This design was run with a modified .lib file in place of the original IHP SG13G2 PDK's. Gate delays, capacitances and power were changed (see the excerpt below), so these are not the results of the original IHP SG13G2. The PDK's .lef, .gds and wire RC files are unchanged.

## src/rtl/conway_pkg.sv

```systemverilog
// Types and constants shared by the serial life core and its sequencer.
`timescale 1ns/1ps
package conway_pkg;

  localparam int DEFAULT_DATA_SIZE = 64;

  typedef enum logic [1:0] {
    MODE_LOAD   = 2'b00,
    MODE_RUN    = 2'b01,
    MODE_OUTPUT = 2'b10,
    MODE_STOP   = 2'b11
  } mode_t;

  typedef enum logic [2:0] {
    ST_IDLE,
    ST_LOAD,
    ST_SETTLE,
    ST_RUN,
    ST_UNLOAD
  } seq_state_t;

endpackage

```

## src/rtl/conway_serial_sequencer.sv

```systemverilog
// Sequences a serial 8x8 life core through load, settle, run and unload,
// bridging the host's valid/ready bit streams to the core's serial ports.
`timescale 1ns/1ps
module conway_serial_sequencer #(
  parameter int DATA_SIZE = conway_pkg::DEFAULT_DATA_SIZE,
  parameter int GEN_WIDTH = 16
) (
  input  logic                 CLK,
  input  logic                 RESET,
  input  logic                 START,
  input  logic                 KEEP,
  input  logic [GEN_WIDTH-1:0] GEN_COUNT,
  input  logic                 IN_BIT,
  input  logic                 IN_VALID,
  output logic                 IN_READY,
  output logic                 OUT_BIT,
  output logic                 OUT_VALID,
  input  logic                 OUT_READY,
  output logic [1:0]           CORE_MODE,
  output logic                 CORE_DATA_IN,
  input  logic                 CORE_DATA_OUT,
  output logic                 BUSY,
  output logic                 DONE,
  output logic                 ERROR
);
  import conway_pkg::*;

  localparam int CNT_W = $clog2(DATA_SIZE + 1);
  localparam logic [CNT_W-1:0] LAST_BIT = CNT_W'(DATA_SIZE - 1);

  seq_state_t           state_q;
  logic [CNT_W-1:0]     bit_cnt_q;
  logic [CNT_W-1:0]     bit_cnt_d;
  logic [GEN_WIDTH-1:0] gen_q;
  logic                 done_q;
  logic                 error_q;
  mode_t                mode_d;
  logic                 data_in_d;

  assign bit_cnt_d = bit_cnt_q + CNT_W'(1);

  always_ff @(posedge CLK or posedge RESET) begin
    if (RESET) begin
      state_q   <= ST_IDLE;
      bit_cnt_q <= '0;
      gen_q     <= '0;
      done_q    <= 1'b0;
      error_q   <= 1'b0;
    end else begin
      done_q  <= 1'b0;
      error_q <= 1'b0;
      case (state_q)
        ST_IDLE: begin
          if (START) begin
            if (GEN_COUNT == '0) begin
              error_q <= 1'b1;
            end else begin
              gen_q     <= GEN_COUNT;
              bit_cnt_q <= '0;
              state_q   <= KEEP ? ST_RUN : ST_LOAD;
            end
          end
        end
        ST_LOAD: begin
          if (IN_VALID) begin
            if (bit_cnt_q == LAST_BIT) begin
              bit_cnt_q <= '0;
              state_q   <= ST_SETTLE;
            end else begin
              bit_cnt_q <= bit_cnt_d;
            end
          end
        end
        // One extra load-mode edge lets core memory capture the shifted pattern.
        ST_SETTLE: begin
          state_q <= ST_RUN;
        end
        ST_RUN: begin
          gen_q <= gen_q - GEN_WIDTH'(1);
          if (gen_q == GEN_WIDTH'(1)) begin
            bit_cnt_q <= '0;
            state_q   <= ST_UNLOAD;
          end
        end
        ST_UNLOAD: begin
          if (OUT_READY) begin
            if (bit_cnt_q == LAST_BIT) begin
              bit_cnt_q <= '0;
              done_q    <= 1'b1;
              state_q   <= ST_IDLE;
            end else begin
              bit_cnt_q <= bit_cnt_d;
            end
          end
        end
        default: state_q <= ST_IDLE;
      endcase
    end
  end

  // Stalls on either stream park the core in STOP so nothing shifts.
  always_comb begin
    mode_d    = MODE_STOP;
    data_in_d = 1'b0;
    case (state_q)
      ST_LOAD: begin
        mode_d    = IN_VALID ? MODE_LOAD : MODE_STOP;
        data_in_d = IN_BIT;
      end
      ST_SETTLE: mode_d = MODE_LOAD;
      ST_RUN:    mode_d = MODE_RUN;
      ST_UNLOAD: mode_d = OUT_READY ? MODE_OUTPUT : MODE_STOP;
      default:   mode_d = MODE_STOP;
    endcase
  end

  assign CORE_MODE    = mode_d;
  assign CORE_DATA_IN = data_in_d;
  assign IN_READY     = (state_q == ST_LOAD);
  assign OUT_VALID    = (state_q == ST_UNLOAD);
  assign OUT_BIT      = CORE_DATA_OUT;
  assign BUSY         = (state_q != ST_IDLE);
  assign DONE         = done_q;
  assign ERROR        = error_q;

endmodule

```

## config.mk

```make
export PLATFORM = ihp-sg13g2
export DESIGN_NAME = conway_serial_sequencer
export DESIGN_NICKNAME = d
export VERILOG_FILES = /design/src/rtl/conway_pkg.sv /design/src/rtl/conway_serial_sequencer.sv
export SDC_FILE = /design/constraint.sdc
export NUM_CORES = 1
export LEC_CHECK = 0
export BUFFER_PORTS_ARGS = -buffer_cell sg13g2_buf_2
export CAP_MARGIN = 0
export CORE_MARGIN = 25
export CORE_UTILIZATION = 60
export DETAILED_ROUTE_END_ITERATION = 8
export LIB_FILES = /design/modified/sg13g2_stdcell_typ_1p20V_25C.lib
export MAX_ROUTING_LAYER = Metal4
export PLACE_DENSITY = 0.9
export SYNTH_ARGS = -nofsm -noshare
export SYNTH_HDL_FRONTEND = slang
export SYNTH_SLANG_ARGS = --single-unit
```

## constraint.sdc

```tcl
create_clock -name CLK -period 5.29 [get_ports CLK]
set_input_delay 0 -clock CLK [delete_from_list [all_inputs] [get_ports CLK]]
set_output_delay 0 -clock CLK [all_outputs]
set_load 0.01 [all_outputs]
```

## ihp-sg13g2_excerpts/config.mk

```make
# Excerpt of ihp-sg13g2/config.mk
# The design's config.mk overrides what is set with ?=.
export DONT_USE_CELLS += \
sg13g2_lgcp_1 \
sg13g2_sighold \
sg13g2_slgcp_1 \
sg13g2_dfrbp_2
export IO_PLACER_V ?= Metal2
export IO_PLACER_H ?= Metal3
export CORE_MARGIN ?= 17.5
export PLACE_DENSITY ?= 0.65
export MIN_ROUTING_LAYER    ?= Metal2
export MAX_ROUTING_LAYER    ?= Metal5
```

## ihp-sg13g2_excerpts/tech.lef

```lef
# Excerpt of ihp-sg13g2/lef/sg13g2_tech.lef
LAYER Metal2
  TYPE ROUTING ;
  DIRECTION VERTICAL ;
  PITCH 0.48 ;
  WIDTH 0.20 ;
END Metal2
LAYER Metal3
  TYPE ROUTING ;
  DIRECTION HORIZONTAL ;
  PITCH 0.42 ;
  WIDTH 0.20 ;
END Metal3
LAYER Metal4
  TYPE ROUTING ;
  DIRECTION VERTICAL ;
  PITCH 0.48 ;
  WIDTH 0.20 ;
END Metal4
LAYER Metal5
  TYPE ROUTING ;
  DIRECTION HORIZONTAL ;
  PITCH 0.42 ;
  WIDTH 0.20 ;
END Metal5
# Excerpt of ihp-sg13g2/lef/sg13g2_stdcell.lef
SITE CoreSite
  CLASS CORE ;
  SIZE 0.48 BY 3.78 ;
END CoreSite
```

## ihp-sg13g2_excerpts/setRC.tcl

```tcl
# Excerpt of ihp-sg13g2/setRC.tcl
# Resistance in kohm and capacitance in pF, per um of wire. Final timing uses extracted values instead.
set_layer_rc -layer Metal2 -resistance 2.53519E-03 -capacitance 1.69121E-04
set_layer_rc -layer Metal3 -resistance 1.54329E-03 -capacitance 1.82832E-04
set_layer_rc -layer Metal4 -resistance 6.31424E-04 -capacitance 1.66454E-04
set_layer_rc -layer Metal5 -resistance 6.84051E-04 -capacitance 8.57431E-05
set_wire_rc -signal -resistance 2.07259E-03 -capacitance 1.73072E-04
set_wire_rc -clock -resistance 2.48603E-03 -capacitance 1.44812E-04
```

## ihp-sg13g2_excerpts/modified/cells.lib

```liberty
/* modified .lib: these are not the original PDK's values */
/* Excerpt of the modified library that the flow read. It holds, for a selection of cell families,
   the type with the most instances after synthesis (run 1). It also covers part of the worst setup
   path after layout (run 1). Delay tables are given for some arcs of that path, cut to the rows and
   columns near its slews and loads. Of an arc's conditions, only those that set its delay on the
   path are kept. Further tables are examples, with their first few index points only. Other cells,
   attributes and tables are omitted. */
/* /design/modified/sg13g2_stdcell_typ_1p20V_25C.lib (modified) */
library (sg13g2_stdcell_typ_1p20V_25C) {
  delay_model : table_lookup;
  capacitive_load_unit (1,pf);
  leakage_power_unit : "1pW";
  time_unit : "1ns";
  voltage_unit : "1V";
  nom_voltage : 1.2;
  power_lut_template (POWER_7x7ds1) {
    variable_1 : input_transition_time;
    variable_2 : total_output_net_capacitance;
  }
  lu_table_template (TIMING_DELAY_7x7ds1) {
    variable_1 : input_net_transition;
    variable_2 : total_output_net_capacitance;
  }
  power_lut_template (passive_POWER_7x1ds1) {
    variable_1 : input_transition_time;
  }
  cell (sg13g2_a22oi_1) {
    area : 10.8486;
    cell_leakage_power : 109.703;
    pin (Y) {
      direction : "output";
      function : "!((A1*A2)+(B1*B2))";
      timing () {
        related_pin : "A2";
        timing_sense : negative_unate;
        timing_type : combinational;
        when : "(A1 * B1)";
        cell_fall (TIMING_DELAY_7x7ds1) {
          index_1 ("0.174, 0.3294, 0.6408");
          index_2 ("0.001, 0.0234");
          values ( \
            "0.138753, 0.298682", \
            "0.17984, 0.374296", \
            "0.237203, 0.493766" \
          );
        }
      }
    }
    pin (A1) {
      direction : "input";
      capacitance : 0.00282429;
    }
    pin (A2) {
      direction : "input";
      capacitance : 0.00281708;
    }
    pin (B1) {
      direction : "input";
      capacitance : 0.00276446;
    }
    pin (B2) {
      direction : "input";
      capacitance : 0.002744;
    }
  }
  cell (sg13g2_and2_1) {
    area : 9.072;
    cell_leakage_power : 134.858;
    pin (X) {
      direction : "output";
      function : "(A*B)";
      timing () {
        related_pin : "B";
        timing_sense : positive_unate;
        timing_type : combinational;
        cell_rise (TIMING_DELAY_7x7ds1) {
          index_1 ("0.174, 0.3294");
          index_2 ("0.001, 0.0234, 0.039, 0.0648");
          values ( \
            "0.250634, 0.395128, 0.484282, 0.630705", \
            "0.312659, 0.462301, 0.551296, 0.697633" \
          );
        }
      }
    }
    pin (A) {
      direction : "input";
      capacitance : 0.0029748;
    }
    pin (B) {
      direction : "input";
      capacitance : 0.00296726;
    }
  }
  cell (sg13g2_buf_1) {
    area : 7.2576;
    pin (X) {
      direction : "output";
      function : "A";
      timing () {
        related_pin : "A";
        timing_sense : positive_unate;
        timing_type : combinational;
        cell_rise (TIMING_DELAY_7x7ds1) {
          index_1 ("0.174, 0.3294");
          index_2 ("0.0234, 0.039, 0.0648, 0.108");
          values ( \
            "0.290324, 0.364383, 0.486674, 0.690968", \
            "0.344597, 0.418516, 0.540255, 0.744309" \
          );
        }
      }
    }
    pin (A) {
      direction : "input";
      capacitance : 0.0027387;
    }
  }
  cell (sg13g2_buf_8) {
    area : 23.5872;
    cell_leakage_power : 768.886;
    pin (X) {
      direction : "output";
      function : "A";
      internal_power () {
        related_pin : "A";
        rise_power (POWER_7x7ds1) {
          index_1 ("0.0186, 0.0966");
          index_2 ("0.001, 0.1872");
          values ( \
            "0.0450253, 0.0501748", \
            "0.0441384, 0.0477016" \
          );
        }
      }
    }
    pin (A) {
      direction : "input";
      capacitance : 0.0103646;
    }
  }
  cell (sg13g2_dfrbpq_1) {
    area : 48.9888;
    cell_leakage_power : 510.516;
    pin (Q) {
      direction : "output";
      function : "IQ";
      timing () {
        related_pin : "CLK";
        timing_sense : non_unate;
        timing_type : rising_edge;
        cell_rise (TIMING_DELAY_7x7ds1) {
          index_1 ("0.0186, 0.0966, 0.174");
          index_2 ("0.039, 0.0648, 0.108");
          values ( \
            "0.415849, 0.528685, 0.716366", \
            "0.47592, 0.588194, 0.775999", \
            "0.516013, 0.62827, 0.816017" \
          );
        }
      }
    }
    pin (CLK) {
      direction : "input";
      capacitance : 0.00307434;
      internal_power () {
        rise_power (passive_POWER_7x1ds1) {
          index_1 ("0.0186, 0.0966, 0.174");
          values ( \
            "0.00729089, 0.00703593, 0.00705335" \
          );
        }
      }
    }
    pin (D) {
      direction : "input";
      capacitance : 0.00157578;
    }
    pin (RESET_B) {
      direction : "input";
      capacitance : 0.00564619;
    }
    ff (IQ,IQN) {
      clear : "RESET_B'";
      clocked_on : "CLK";
      next_state : "D";
    }
  }
  cell (sg13g2_inv_1) {
    area : 5.4432;
    cell_leakage_power : 60.4831;
    pin (Y) {
      direction : "output";
      function : "!(A)";
      timing () {
        related_pin : "A";
        timing_sense : negative_unate;
        timing_type : combinational;
        cell_rise (TIMING_DELAY_7x7ds1) {
          index_1 ("0.0186, 0.0966");
          index_2 ("0.001, 0.0234, 0.039");
          values ( \
            "0.0230325, 0.0950845, 0.143513", \
            "0.0446134, 0.142664, 0.193023" \
          );
        }
      }
    }
    pin (A) {
      direction : "input";
      capacitance : 0.00332624;
    }
  }
  cell (sg13g2_mux2_1) {
    area : 18.144;
    cell_leakage_power : 337.484;
    pin (X) {
      direction : "output";
      function : "(!S*A0)+(S*A1)";
      timing () {
        related_pin : "A0";
        timing_sense : positive_unate;
        timing_type : combinational;
        cell_rise (TIMING_DELAY_7x7ds1) {
          index_1 ("0.0186, 0.0966");
          index_2 ("0.001, 0.0234, 0.039");
          values ( \
            "0.125975, 0.238582, 0.309363", \
            "0.182603, 0.295741, 0.366676" \
          );
        }
      }
    }
    pin (A0) {
      direction : "input";
      capacitance : 0.00336447;
    }
    pin (A1) {
      direction : "input";
      capacitance : 0.00349038;
    }
    pin (S) {
      direction : "input";
      capacitance : 0.00611088;
    }
  }
  cell (sg13g2_nand3_1) {
    area : 9.072;
    cell_leakage_power : 115.956;
    pin (Y) {
      direction : "output";
      function : "!(A*B*C)";
    }
    pin (A) {
      direction : "input";
      capacitance : 0.00319654;
    }
    pin (B) {
      direction : "input";
      capacitance : 0.00334053;
    }
    pin (C) {
      direction : "input";
      capacitance : 0.00330688;
    }
  }
  cell (sg13g2_nand4_1) {
    area : 10.8864;
    pin (Y) {
      direction : "output";
      function : "!(A*B*C*D)";
      timing () {
        related_pin : "B";
        timing_sense : negative_unate;
        timing_type : combinational;
        cell_fall (TIMING_DELAY_7x7ds1) {
          index_1 ("0.0966, 0.174, 0.3294");
          index_2 ("0.001, 0.0234");
          values ( \
            "0.160222, 0.464021", \
            "0.190634, 0.514132", \
            "0.234577, 0.605266" \
          );
        }
      }
    }
    pin (A) {
      direction : "input";
      capacitance : 0.00318684;
    }
    pin (B) {
      direction : "input";
      capacitance : 0.00334148;
    }
    pin (C) {
      direction : "input";
      capacitance : 0.00336227;
    }
    pin (D) {
      direction : "input";
      capacitance : 0.00332927;
    }
  }
  cell (sg13g2_nor2_1) {
    area : 7.2576;
    cell_leakage_power : 116.093;
    pin (Y) {
      direction : "output";
      function : "!(A+B)";
    }
    pin (A) {
      direction : "input";
      capacitance : 0.00374004;
    }
    pin (B) {
      direction : "input";
      capacitance : 0.00359044;
    }
  }
  cell (sg13g2_nor2b_2) {
    area : 12.7008;
    pin (Y) {
      direction : "output";
      function : "!(A+!B_N)";
      timing () {
        related_pin : "B_N";
        timing_sense : positive_unate;
        timing_type : combinational;
        cell_rise (TIMING_DELAY_7x7ds1) {
          index_1 ("0.174, 0.3294, 0.6408");
          index_2 ("0.001, 0.0468");
          values ( \
            "0.161686, 0.317109", \
            "0.203941, 0.361187", \
            "0.262409, 0.424786" \
          );
        }
      }
    }
    pin (A) {
      direction : "input";
      capacitance : 0.00697613;
    }
    pin (B_N) {
      direction : "input";
      capacitance : 0.00329698;
    }
  }
  cell (sg13g2_o21ai_1) {
    area : 9.072;
    cell_leakage_power : 108.91;
    pin (Y) {
      direction : "output";
      function : "!((A1+A2)*B1)";
      timing () {
        related_pin : "B1";
        timing_sense : negative_unate;
        timing_type : combinational;
        when : "(!A1 * A2)";
        cell_rise (TIMING_DELAY_7x7ds1) {
          index_1 ("0.174, 0.3294, 0.6408");
          index_2 ("0.001, 0.0234");
          values ( \
            "0.121274, 0.355893", \
            "0.155699, 0.468657", \
            "0.201327, 0.636828" \
          );
        }
      }
      internal_power () {
        related_pin : "B1";
        rise_power (POWER_7x7ds1) {
          index_1 ("0.0186, 0.0966");
          index_2 ("0.001, 0.0234");
          values ( \
            "0.00122556, 0.00159721", \
            "0.00111457, 0.0014264" \
          );
        }
      }
    }
    pin (A1) {
      direction : "input";
      capacitance : 0.00448416;
    }
    pin (A2) {
      direction : "input";
      capacitance : 0.004443;
    }
    pin (B1) {
      direction : "input";
      capacitance : 0.00426881;
    }
  }
  cell (sg13g2_or4_1) {
    area : 14.5152;
    cell_leakage_power : 176.235;
    pin (X) {
      direction : "output";
      function : "(A+B+C+D)";
      timing () {
        related_pin : "A";
        timing_sense : positive_unate;
        timing_type : combinational;
        cell_rise (TIMING_DELAY_7x7ds1) {
          index_1 ("0.0186, 0.0966");
          index_2 ("0.001, 0.0234");
          values ( \
            "0.0979475, 0.198927", \
            "0.160414, 0.261171" \
          );
        }
      }
    }
    pin (A) {
      direction : "input";
      capacitance : 0.00351948;
    }
    pin (B) {
      direction : "input";
      capacitance : 0.00339612;
    }
    pin (C) {
      direction : "input";
      capacitance : 0.00335157;
    }
    pin (D) {
      direction : "input";
      capacitance : 0.00323991;
    }
  }
}
```

Results with the modified .lib:
# Use of the excerpt's cells after synthesis (run 1)

Cells by type:

| cell type        | number | total area (um^2) |
|---|---|---|
| o21ai_1          | 34     | 308.4 |
| dfrbpq_1         | 28     | 1371.7 |
| inv_1            | 26     | 141.5 |
| nand3_1          | 18     | 163.3 |
| a22oi_1          | 15     | 162.7 |
| nor2_1           | 15     | 108.9 |
| nand4_1          | 9      | 98.0 |
| buf_8            | 8      | 188.7 |
| and2_1           | 7      | 63.5 |
| mux2_1           | 3      | 54.4 |
| buf_1            | 3      | 21.8 |
| or4_1            | 2      | 29.0 |
| nor2b_2          | 1      | 12.7 |
| other types (21) | 68     | 733.0 |
| total            | 237    | 3457.7 |

# Worst setup path after layout (run 1), arc by arc

With extracted wires. A load is pins plus wire; the timer also models wire resistance, so a delay can differ from the table's value at that load.

Path type: reg2reg
Clock arrival at the launching flip-flop: 0.3672 ns

Arc by arc:

| cell type | timing arc | transitions | wire delay to the input (ns) | input slew (ns) | fanout | load (pF) | arc delay (ns) | arrival at the output (ns) |
|---|---|---|---|---|---|---|---|---|
| dfrbpq_1  | CLK->Q     | rise->rise  | 0.0000                       | 0.0834          | 8      | 0.0396    | 0.4678         | 0.8351 |
| nor2b_2   | B_N->Y     | rise->rise  | 0.0009                       | 0.2598          | 8      | 0.0364    | 0.3055         | 1.1414 |
| and2_1    | B->X       | rise->rise  | 0.0004                       | 0.1934          | 6      | 0.0314    | 0.4492         | 1.5910 |
| buf_1     | A->X       | rise->rise  | 0.0004                       | 0.2765          | 8      | 0.0420    | 0.4140         | 2.0054 |
| buf_1     | A->X       | rise->rise  | 0.0003                       | 0.3009          | 8      | 0.0394    | 0.4101         | 2.4158 |
| buf_1     | A->X       | rise->rise  | 0.0004                       | 0.2828          | 6      | 0.0328    | 0.3724         | 2.7886 |
| nand4_1   | B->Y       | rise->fall  | 0.0005                       | 0.2384          | 1      | 0.0067    | 0.2967         | 3.0858 |
| o21ai_1   | B1->Y      | fall->rise  | 0.0001                       | 0.2158          | 1      | 0.0048    | 0.1734         | 3.2593 |
| a22oi_1   | A2->Y      | rise->fall  | 0.0000                       | 0.2014          | 1      | 0.0021    | 0.1545         | 3.4138 |

Arrival: 3.4138 ns
Data required time: 5.4614 ns
Setup slack: 2.0476 ns

Results with the modified .lib:
==> impl_results.md, run 1 <==
* Placed Instances at approximately 270
* IO Port Bufs at 30
* Number of sinks handled by clock tree synthesis at 28
* Count of cells along the worst register-to-register path at 8
* Final-report max-slew violation count at 0
* Critical-path top delay cell: sg13g2_dfrbpq_1
* # rows at 19
* Netlist cell types at 34
* Pre-Repair DR Iteration Count at 4
* Routed wire length on Metal3 at 2.76 mm
* Non-Filler Instances at 276
* Vias in the first global route at around 1800
* GR Layer Usage Metal4 at 0
* Worst-margin pin slew at around 530 ps
* Final wirelength at 6.65 mm
* DP HPWL at around 5.3 mm
* Buffers inserted during post-CTS setup optimization at 0
* Netlist area before placement at 3460 µm²
* Post_cts resized at 0
* Htree depth at 2
* Metal2 layer usage reported by global route at 0.159
* Biggest cell delay along the critical path at 470 ps
* Starting density of the core at 0.639
* Top Family by Delay on Critical Path: buffers and inverters
* Die footprint at 15900 µm²
* Type of element launching the critical path: register
* Crit. End Element: register
* Antenna viol nets, final at 0
* Number of clock buffers inserted by TritonCTS at 5
* GRT Metal3 Usage at 0.0843
* Number of inserted diodes at 0
* Buffer type at the clock tree root: sg13g2_buf_4
* Number of max-fanout violations in the final report at 0
* Final critical delay including setup and external delays at 3240 ps
* Worst path depth at 8
* Final setup fails at 0
* RD Place Congestion at 0.609
* Setup ws final at around 2000 ps
* Area of the core region at 5410 µm²
* Number of synthesized register bits at 28
* # nets final at about 300
* Routed length on Metal4 at 225 µm
* Number of failing hold endpoints at the final stage at 0
* Peak Freq at 308 MHz
* Status: completed
* Data required, critical path at around 5500 ps
* Tapcells inserted at 0
* Post-Synthesis Cells at 237
* Total nets after synthesis at 261
* WL Metal2 at 3.66 mm
* Yosys warns at 1
* Number of antenna violations at the first check in global routing at 0
* DRC violations left at 0
* Clock slew at the register clock pins of the worst setup and hold paths at 90 ps
* Maximum Capacitance Violations at 0
* Signal arrival time at the worst endpoint at 3410 ps
* Number of buffer and inverter instances along the worst setup path at 3
* Clock latency on the worst-skew pair at 370 ps
* Peak VDD IR at between 800 and 900 µV
* Die Ht at 126 µm
* Fraction of final layout cells with drive strength greater than 1 at 0.167
* CTS Buffer Depth at 2
* Count of boundary I/O pins at 33
* Leakage at 110 nW
* Period utilisation layout at 0.613
* Slew HR at 0.788
* Share of the core filled with cells at 0.683
* Unrepaired setup endpoints after global routing: no
* Pin count of the biggest net entering global routing at 9
* Post-cts hold buffer count at 2
* GRT Max-Usage Layer: Metal2
* Overall routing resource usage at 0.0815
* Vias per cell at 6.72
* Vias post-DR at 1856
* Hold crit path type: in2out
* Remaining Overflow, GRT at 0
* Synth Area per Inst at 14.6 µm²
* TritonCTS clock tree: built
* Die span in x at 126 µm
* Routed length per instance at 24.1 µm
* Number of cells traversed by the worst hold path at 0
* Pre-CTS setup slack at ~2100 ps
* Power density over the cells at between 100 and 150 nW/µm²
* Setup Skew at roughly 7.3 ps
* First-pass GRT wire length at 10.7 mm
* Setup TNS at 0 ps
* Critical path, cell by cell: nor2b_2, and2_1, buf_1, buf_1, buf_1, nand4_1, o21ai_1, a22oi_1
* Starting DRC count in detailed routing at ~150
* Area growth from synthesis to final layout at 6.87%
* Sequential fraction of the synthesis area at 0.397
* CP Max Fanout at 8
* Cell seen most often among critical-path stages: sg13g2_buf_1
* Startpoint-to-endpoint class of the critical path: reg2reg
kinds of logic after synthesis:
kind of cell    count (synthesis)  share of synthesized area
compound gates                 68                      0.195
buf+inv                        41                      0.117
flops                          28                      0.397
mux                             3                     0.0157
simple gates                   97                      0.276
final timing paths:
path,from,endpoint,slack [ps]
hold / removal,CORE_DATA_OUT,OUT_BIT,0.3
min in group asynchronous,RESET,gen_q[9],170
max in group asynchronous,RESET,bit_cnt_q[5],4060
hold reg to reg,bit_cnt_q[6],bit_cnt_q[6],430
setup reg to reg,state_q[0],gen_q[12],2050
setup / recovery,state_q[0],gen_q[12],2050
cell usage after synthesis:
library cell | instances | area, µm²
sg13g2_inv_1 | 26 | 142
sg13g2_buf_4 | 3 | 43.5
sg13g2_nand4_1 | 9 | 98.0
sg13g2_and3_2 | 2 | 25.4
sg13g2_a21oi_2 | 2 | 29.0
sg13g2_and4_1 | 1 | 14.5
sg13g2_o21ai_1 | 34 | 308
sg13g2_or4_1 | 2 | 29.0
sg13g2_nor4_2 | 2 | 43.5
sg13g2_a21o_1 | 2 | 25.4
sg13g2_and2_1 | 7 | 63.5
sg13g2_mux2_1 | 3 | 54.4
sg13g2_nand2b_1 | 3 | 27.2
sg13g2_nand3b_1 | 2 | 25.4
sg13g2_a22oi_1 | 15 | 163
sg13g2_nand2_1 | 10 | 72.6
sg13g2_buf_2 | 1 | 9.07
sg13g2_nor2b_1 | 2 | 18.1
sg13g2_and3_1 | 1 | 12.7
sg13g2_nand3_1 | 18 | 163
sg13g2_nor3_2 | 2 | 32.7
sg13g2_buf_1 | 3 | 21.8
sg13g2_dfrbpq_1 | 28 | 1370
sg13g2_buf_8 | 8 | 189
sg13g2_and2_2 | 1 | 10.9
sg13g2_or3_1 | 1 | 12.7
sg13g2_nor2b_2 | 1 | 12.7
sg13g2_nor2_1 | 15 | 109
sg13g2_nor4_1 | 10 | 109
sg13g2_or2_1 | 2 | 18.1
sg13g2_nand2_2 | 1 | 10.9
sg13g2_nor3_1 | 5 | 45.4
sg13g2_a21oi_1 | 13 | 118
sg13g2_a221oi_1 | 2 | 29.0
sequential cells by signal, summed over array words and instances (netlist names):
register and count:
ERROR 1, gen_q 16, bit_cnt_q 7, state_q 3, DONE 1
cell usage in the layout, fill, tap and decap left out, drive strengths merged:
cell / netlist / routed
mux2: 3 / 3
or4: 2 / 2
a221oi: 2 / 2
and3: 3 / 3
and2: 8 / 8
dfrbpq: 28 / 28
nor2: 15 / 15
nand2b: 3 / 3
nor2b: 3 / 3
inv: 26 / 26
nand3: 18 / 18
and4: 1 / 1
or2: 2 / 2
nor3: 7 / 7
or3: 1 / 1
a21o: 2 / 2
a21oi: 15 / 15
a22oi: 15 / 15
buf: 15 / 52
nand3b: 2 / 2
o21ai: 34 / 34
nand4: 9 / 9
nand2: 11 / 11
dlygate4sd3: 0 / 2
nor4: 12 / 12
worst reg2reg max path, stage delays in order (launching register included):
cell,delay (ps)
sg13g2_dfrbpq_1,470
sg13g2_nor2b_2,310
sg13g2_and2_1,450
sg13g2_buf_1,410
sg13g2_buf_1,410
sg13g2_buf_1,370
sg13g2_nand4_1,300
sg13g2_o21ai_1,170
sg13g2_a22oi_1,150
metal layers:
| metal | vias to the layer above | share of wire |
|---|---|---|
| Metal1 | 949 | - |
| Metal2 | 850 | 0.55 |
| Metal3 | 57 | 0.42 |
| Metal4 | 0 | 0.034 |
| Metal5 | - | 0 |
where the power goes:
group	internal, W	switching [W]
Sequential	0.000254	0.0000525
Combinational	0.0000389	0.0000609
Clock	0.0000425	0.0000473
Total	0.000336	0.000161
through the flow:
| stage | hold WS (ps) | area [µm²] | power, W |
|---|---|---|---|
| 2_1_floorplan | 114 | 3460 | 0.000368 |
| 3_3_place_gp | 1.39 | 3590 | 0.000401 |
| 3_5_place_dp | 1.39 | 3590 | 0.000409 |
| 4_1_cts | 1.39 | 3700 | 0.000496 |
| 5_1_grt | 1.47 | 3700 | 0.000527 |
| 6_report | 0.258 | 3700 | 0.000497 |
cell type report:
class | instances | area, µm²
sequential | 28 | 1370
clock buffer | 5 | 72.6
timing repair buffer | 49 | 428
multi-input combinational | 168 | 1680
inverter | 26 | 142
fill | 267 | 1720
Note: power is estimated with default switching activity, not from simulation.
==> inputs of run 2 (changes only) <==
- CORE_UTILIZATION: 60 -> 57
- PLACE_DENSITY: 0.9 -> 0.86
- clock period: 5.29 -> 3.25 ns (I/O delays scaled with it)
Results with the modified .lib:
==> impl_results.md, run 2 (synthesized netlist as in run 1, its figures left out) <==
* Signal arrival time at the worst endpoint at 2790 ps
* Setup Skew at 8.05 ps
* Unrepaired setup endpoints after global routing: no
* Area of the core region at 5840 µm²
* Non-Filler Instances at between 200 and 300
* Commonest non-fill, non-tap cell in the layout: sg13g2_o21ai_1
* Tapcells inserted at 0
* Number of inserted diodes at 0
* Peak VDD IR at ~1700 µV
* Status: completed
* TritonCTS clock tree: built
* Hold crit path type: in2out
* Die span in x at 128 µm
* Peak Freq at 379 MHz
* DP HPWL at 5.26 mm
* Routed length per instance at 24.0 µm
* Setup TNS at 0 ps
* Pre-Repair DR Iteration Count at 4
* Htree depth at 2
* Number of clock buffers inserted by TritonCTS at 5
* Final wirelength at 6.71 mm
* Clock slew at the register clock pins of the worst setup and hold paths at around 90 ps
* Type of element launching the critical path: register
* RD Place Congestion at 0.622
* Count of boundary I/O pins at 33
* Final critical delay including setup and external delays at around 2600 ps
* Worst-margin pin slew at 521 ps
* CP Max Fanout at 8
* Antenna viol nets, final at 0
* DRC violations left at 0
* Crit. End Element: register
* Overall routing resource usage at 0.0808
* Pin count of the biggest net entering global routing at 9
* Final-report max-slew violation count at 0
* Power density over the cells at 216 nW/µm²
* Setup ws final at 612 ps
* Starting DRC count in detailed routing at 146
* Starting density of the core at 0.592
* Fraction of final layout cells with drive strength greater than 1 at 0.164
* Flip-flop count of the largest register after layout at 16
* Maximum Capacitance Violations at 0
* Number of sinks handled by clock tree synthesis at 28
* # nets final at 306
* Post_cts resized at 0
* Buffer type at the clock tree root: sg13g2_buf_4
* Pre-CTS setup slack at 703 ps
* Largest registers ranked by flip-flop count: gen_q (16), bit_cnt_q (7), state_q (3)
* Data required, critical path at around 3400 ps
* Share of the core filled with cells at 0.639
* Die Ht at between 100 and 150 µm
* Most frequent cells in the layout: sg13g2_o21ai_1, sg13g2_buf_2, sg13g2_dfrbpq_1
* Slew HR at 0.792
* CTS Buffer Depth at 2
* Vias per cell at 6.81
* Number of antenna violations at the first check in global routing at 0
* Vias in the first global route at around 1800
* Number of failing hold endpoints at the final stage at 0
* Final setup fails at 0
* Overall power at ~0.00081 W
* Filler cell count in the final layout at 296
* Placed Instances at 272
* Register with the most flip-flops: gen_q
* Startpoint-to-endpoint class of the critical path: reg2reg
* Area growth from synthesis to final layout at 7.97%
* IO Port Bufs at 30
* Number of max-fanout violations in the final report at 0
* Remaining Overflow, GRT at 0
* Clock latency on the worst-skew pair at roughly 370 ps
* # rows at 20
* Leakage at 130 nW
* Period utilisation layout at 0.812
* Vias post-DR at 1907
* First-pass GRT wire length at 10.9 mm
* Die footprint at 16400 µm²
## run 2: changes by cell type in the layout (fill, tap and decap cells not counted)
cell	delta
sg13g2_buf_1	+3
sg13g2_dlygate4sd3_1	+1
## run 2: routing by layer
layer | share of wire | wire [µm] | up-vias | GRT usage
Metal4 | 0.066 | 444 | 0 | 0.00666
Metal2 | 0.52 | 3470 | 867 | 0.152
Metal1 | - | - | 960 | -
Metal5 | 0 | 0 | - | -
Metal3 | 0.42 | 2790 | 80 | 0.0833
## run 2: power by group
group	total, W	internal (W)	switching [W]
Sequential	0.000497	0.000414	0.0000831
Clock	0.000144	0.0000692	0.0000745
Combinational	0.000167	0.0000643	0.000103
## run 2: repair_timing
action                    CTS  global route
setup buffers               0             0
hold buffers                3             0
hold endpoints to repair    3             0
## run 2: worst paths after layout
path	start	endpoint	slack, ps	depth (start not counted)
setup reg to reg	state_q[0]	gen_q[5]	610	7
setup / recovery	state_q[0]	gen_q[5]	610	7
max in group asynchronous	RESET	bit_cnt_q[0]	1510	5
min in group asynchronous	RESET	gen_q[10]	620	3
hold reg to reg	bit_cnt_q[6]	bit_cnt_q[6]	460	2
hold / removal	CORE_DATA_OUT	OUT_BIT	0.009	0
## run 2: cell type report
cell class / instances / area [µm²] / area share
flip-flops and latches: 28 / 1370 / 0.367
clock buffers: 5 / 72.6 / 0.0194
repair buffers: 53 / 466 / 0.125
multi-input cells: 168 / 1680 / 0.450
inverters: 26 / 142 / 0.0379
## run 2: stage by stage
step	instance area [µm²]	hold slack, ps
2_1_floorplan	3460	114
3_3_place_gp	3610	0.0401
3_5_place_dp	3610	0.0401
4_1_cts	3730	0.0401
5_1_grt	3730	0.0689
6_report	3730	0.00879
## run 2: critical path: stages (launching register included)
cell,delay (ps)
sg13g2_dfrbpq_1,470
sg13g2_nor2b_2,320
sg13g2_and2_1,490
sg13g2_buf_1,400
sg13g2_buf_1,270
sg13g2_nand3_1,180
sg13g2_o21ai_1,140
sg13g2_a22oi_1,150
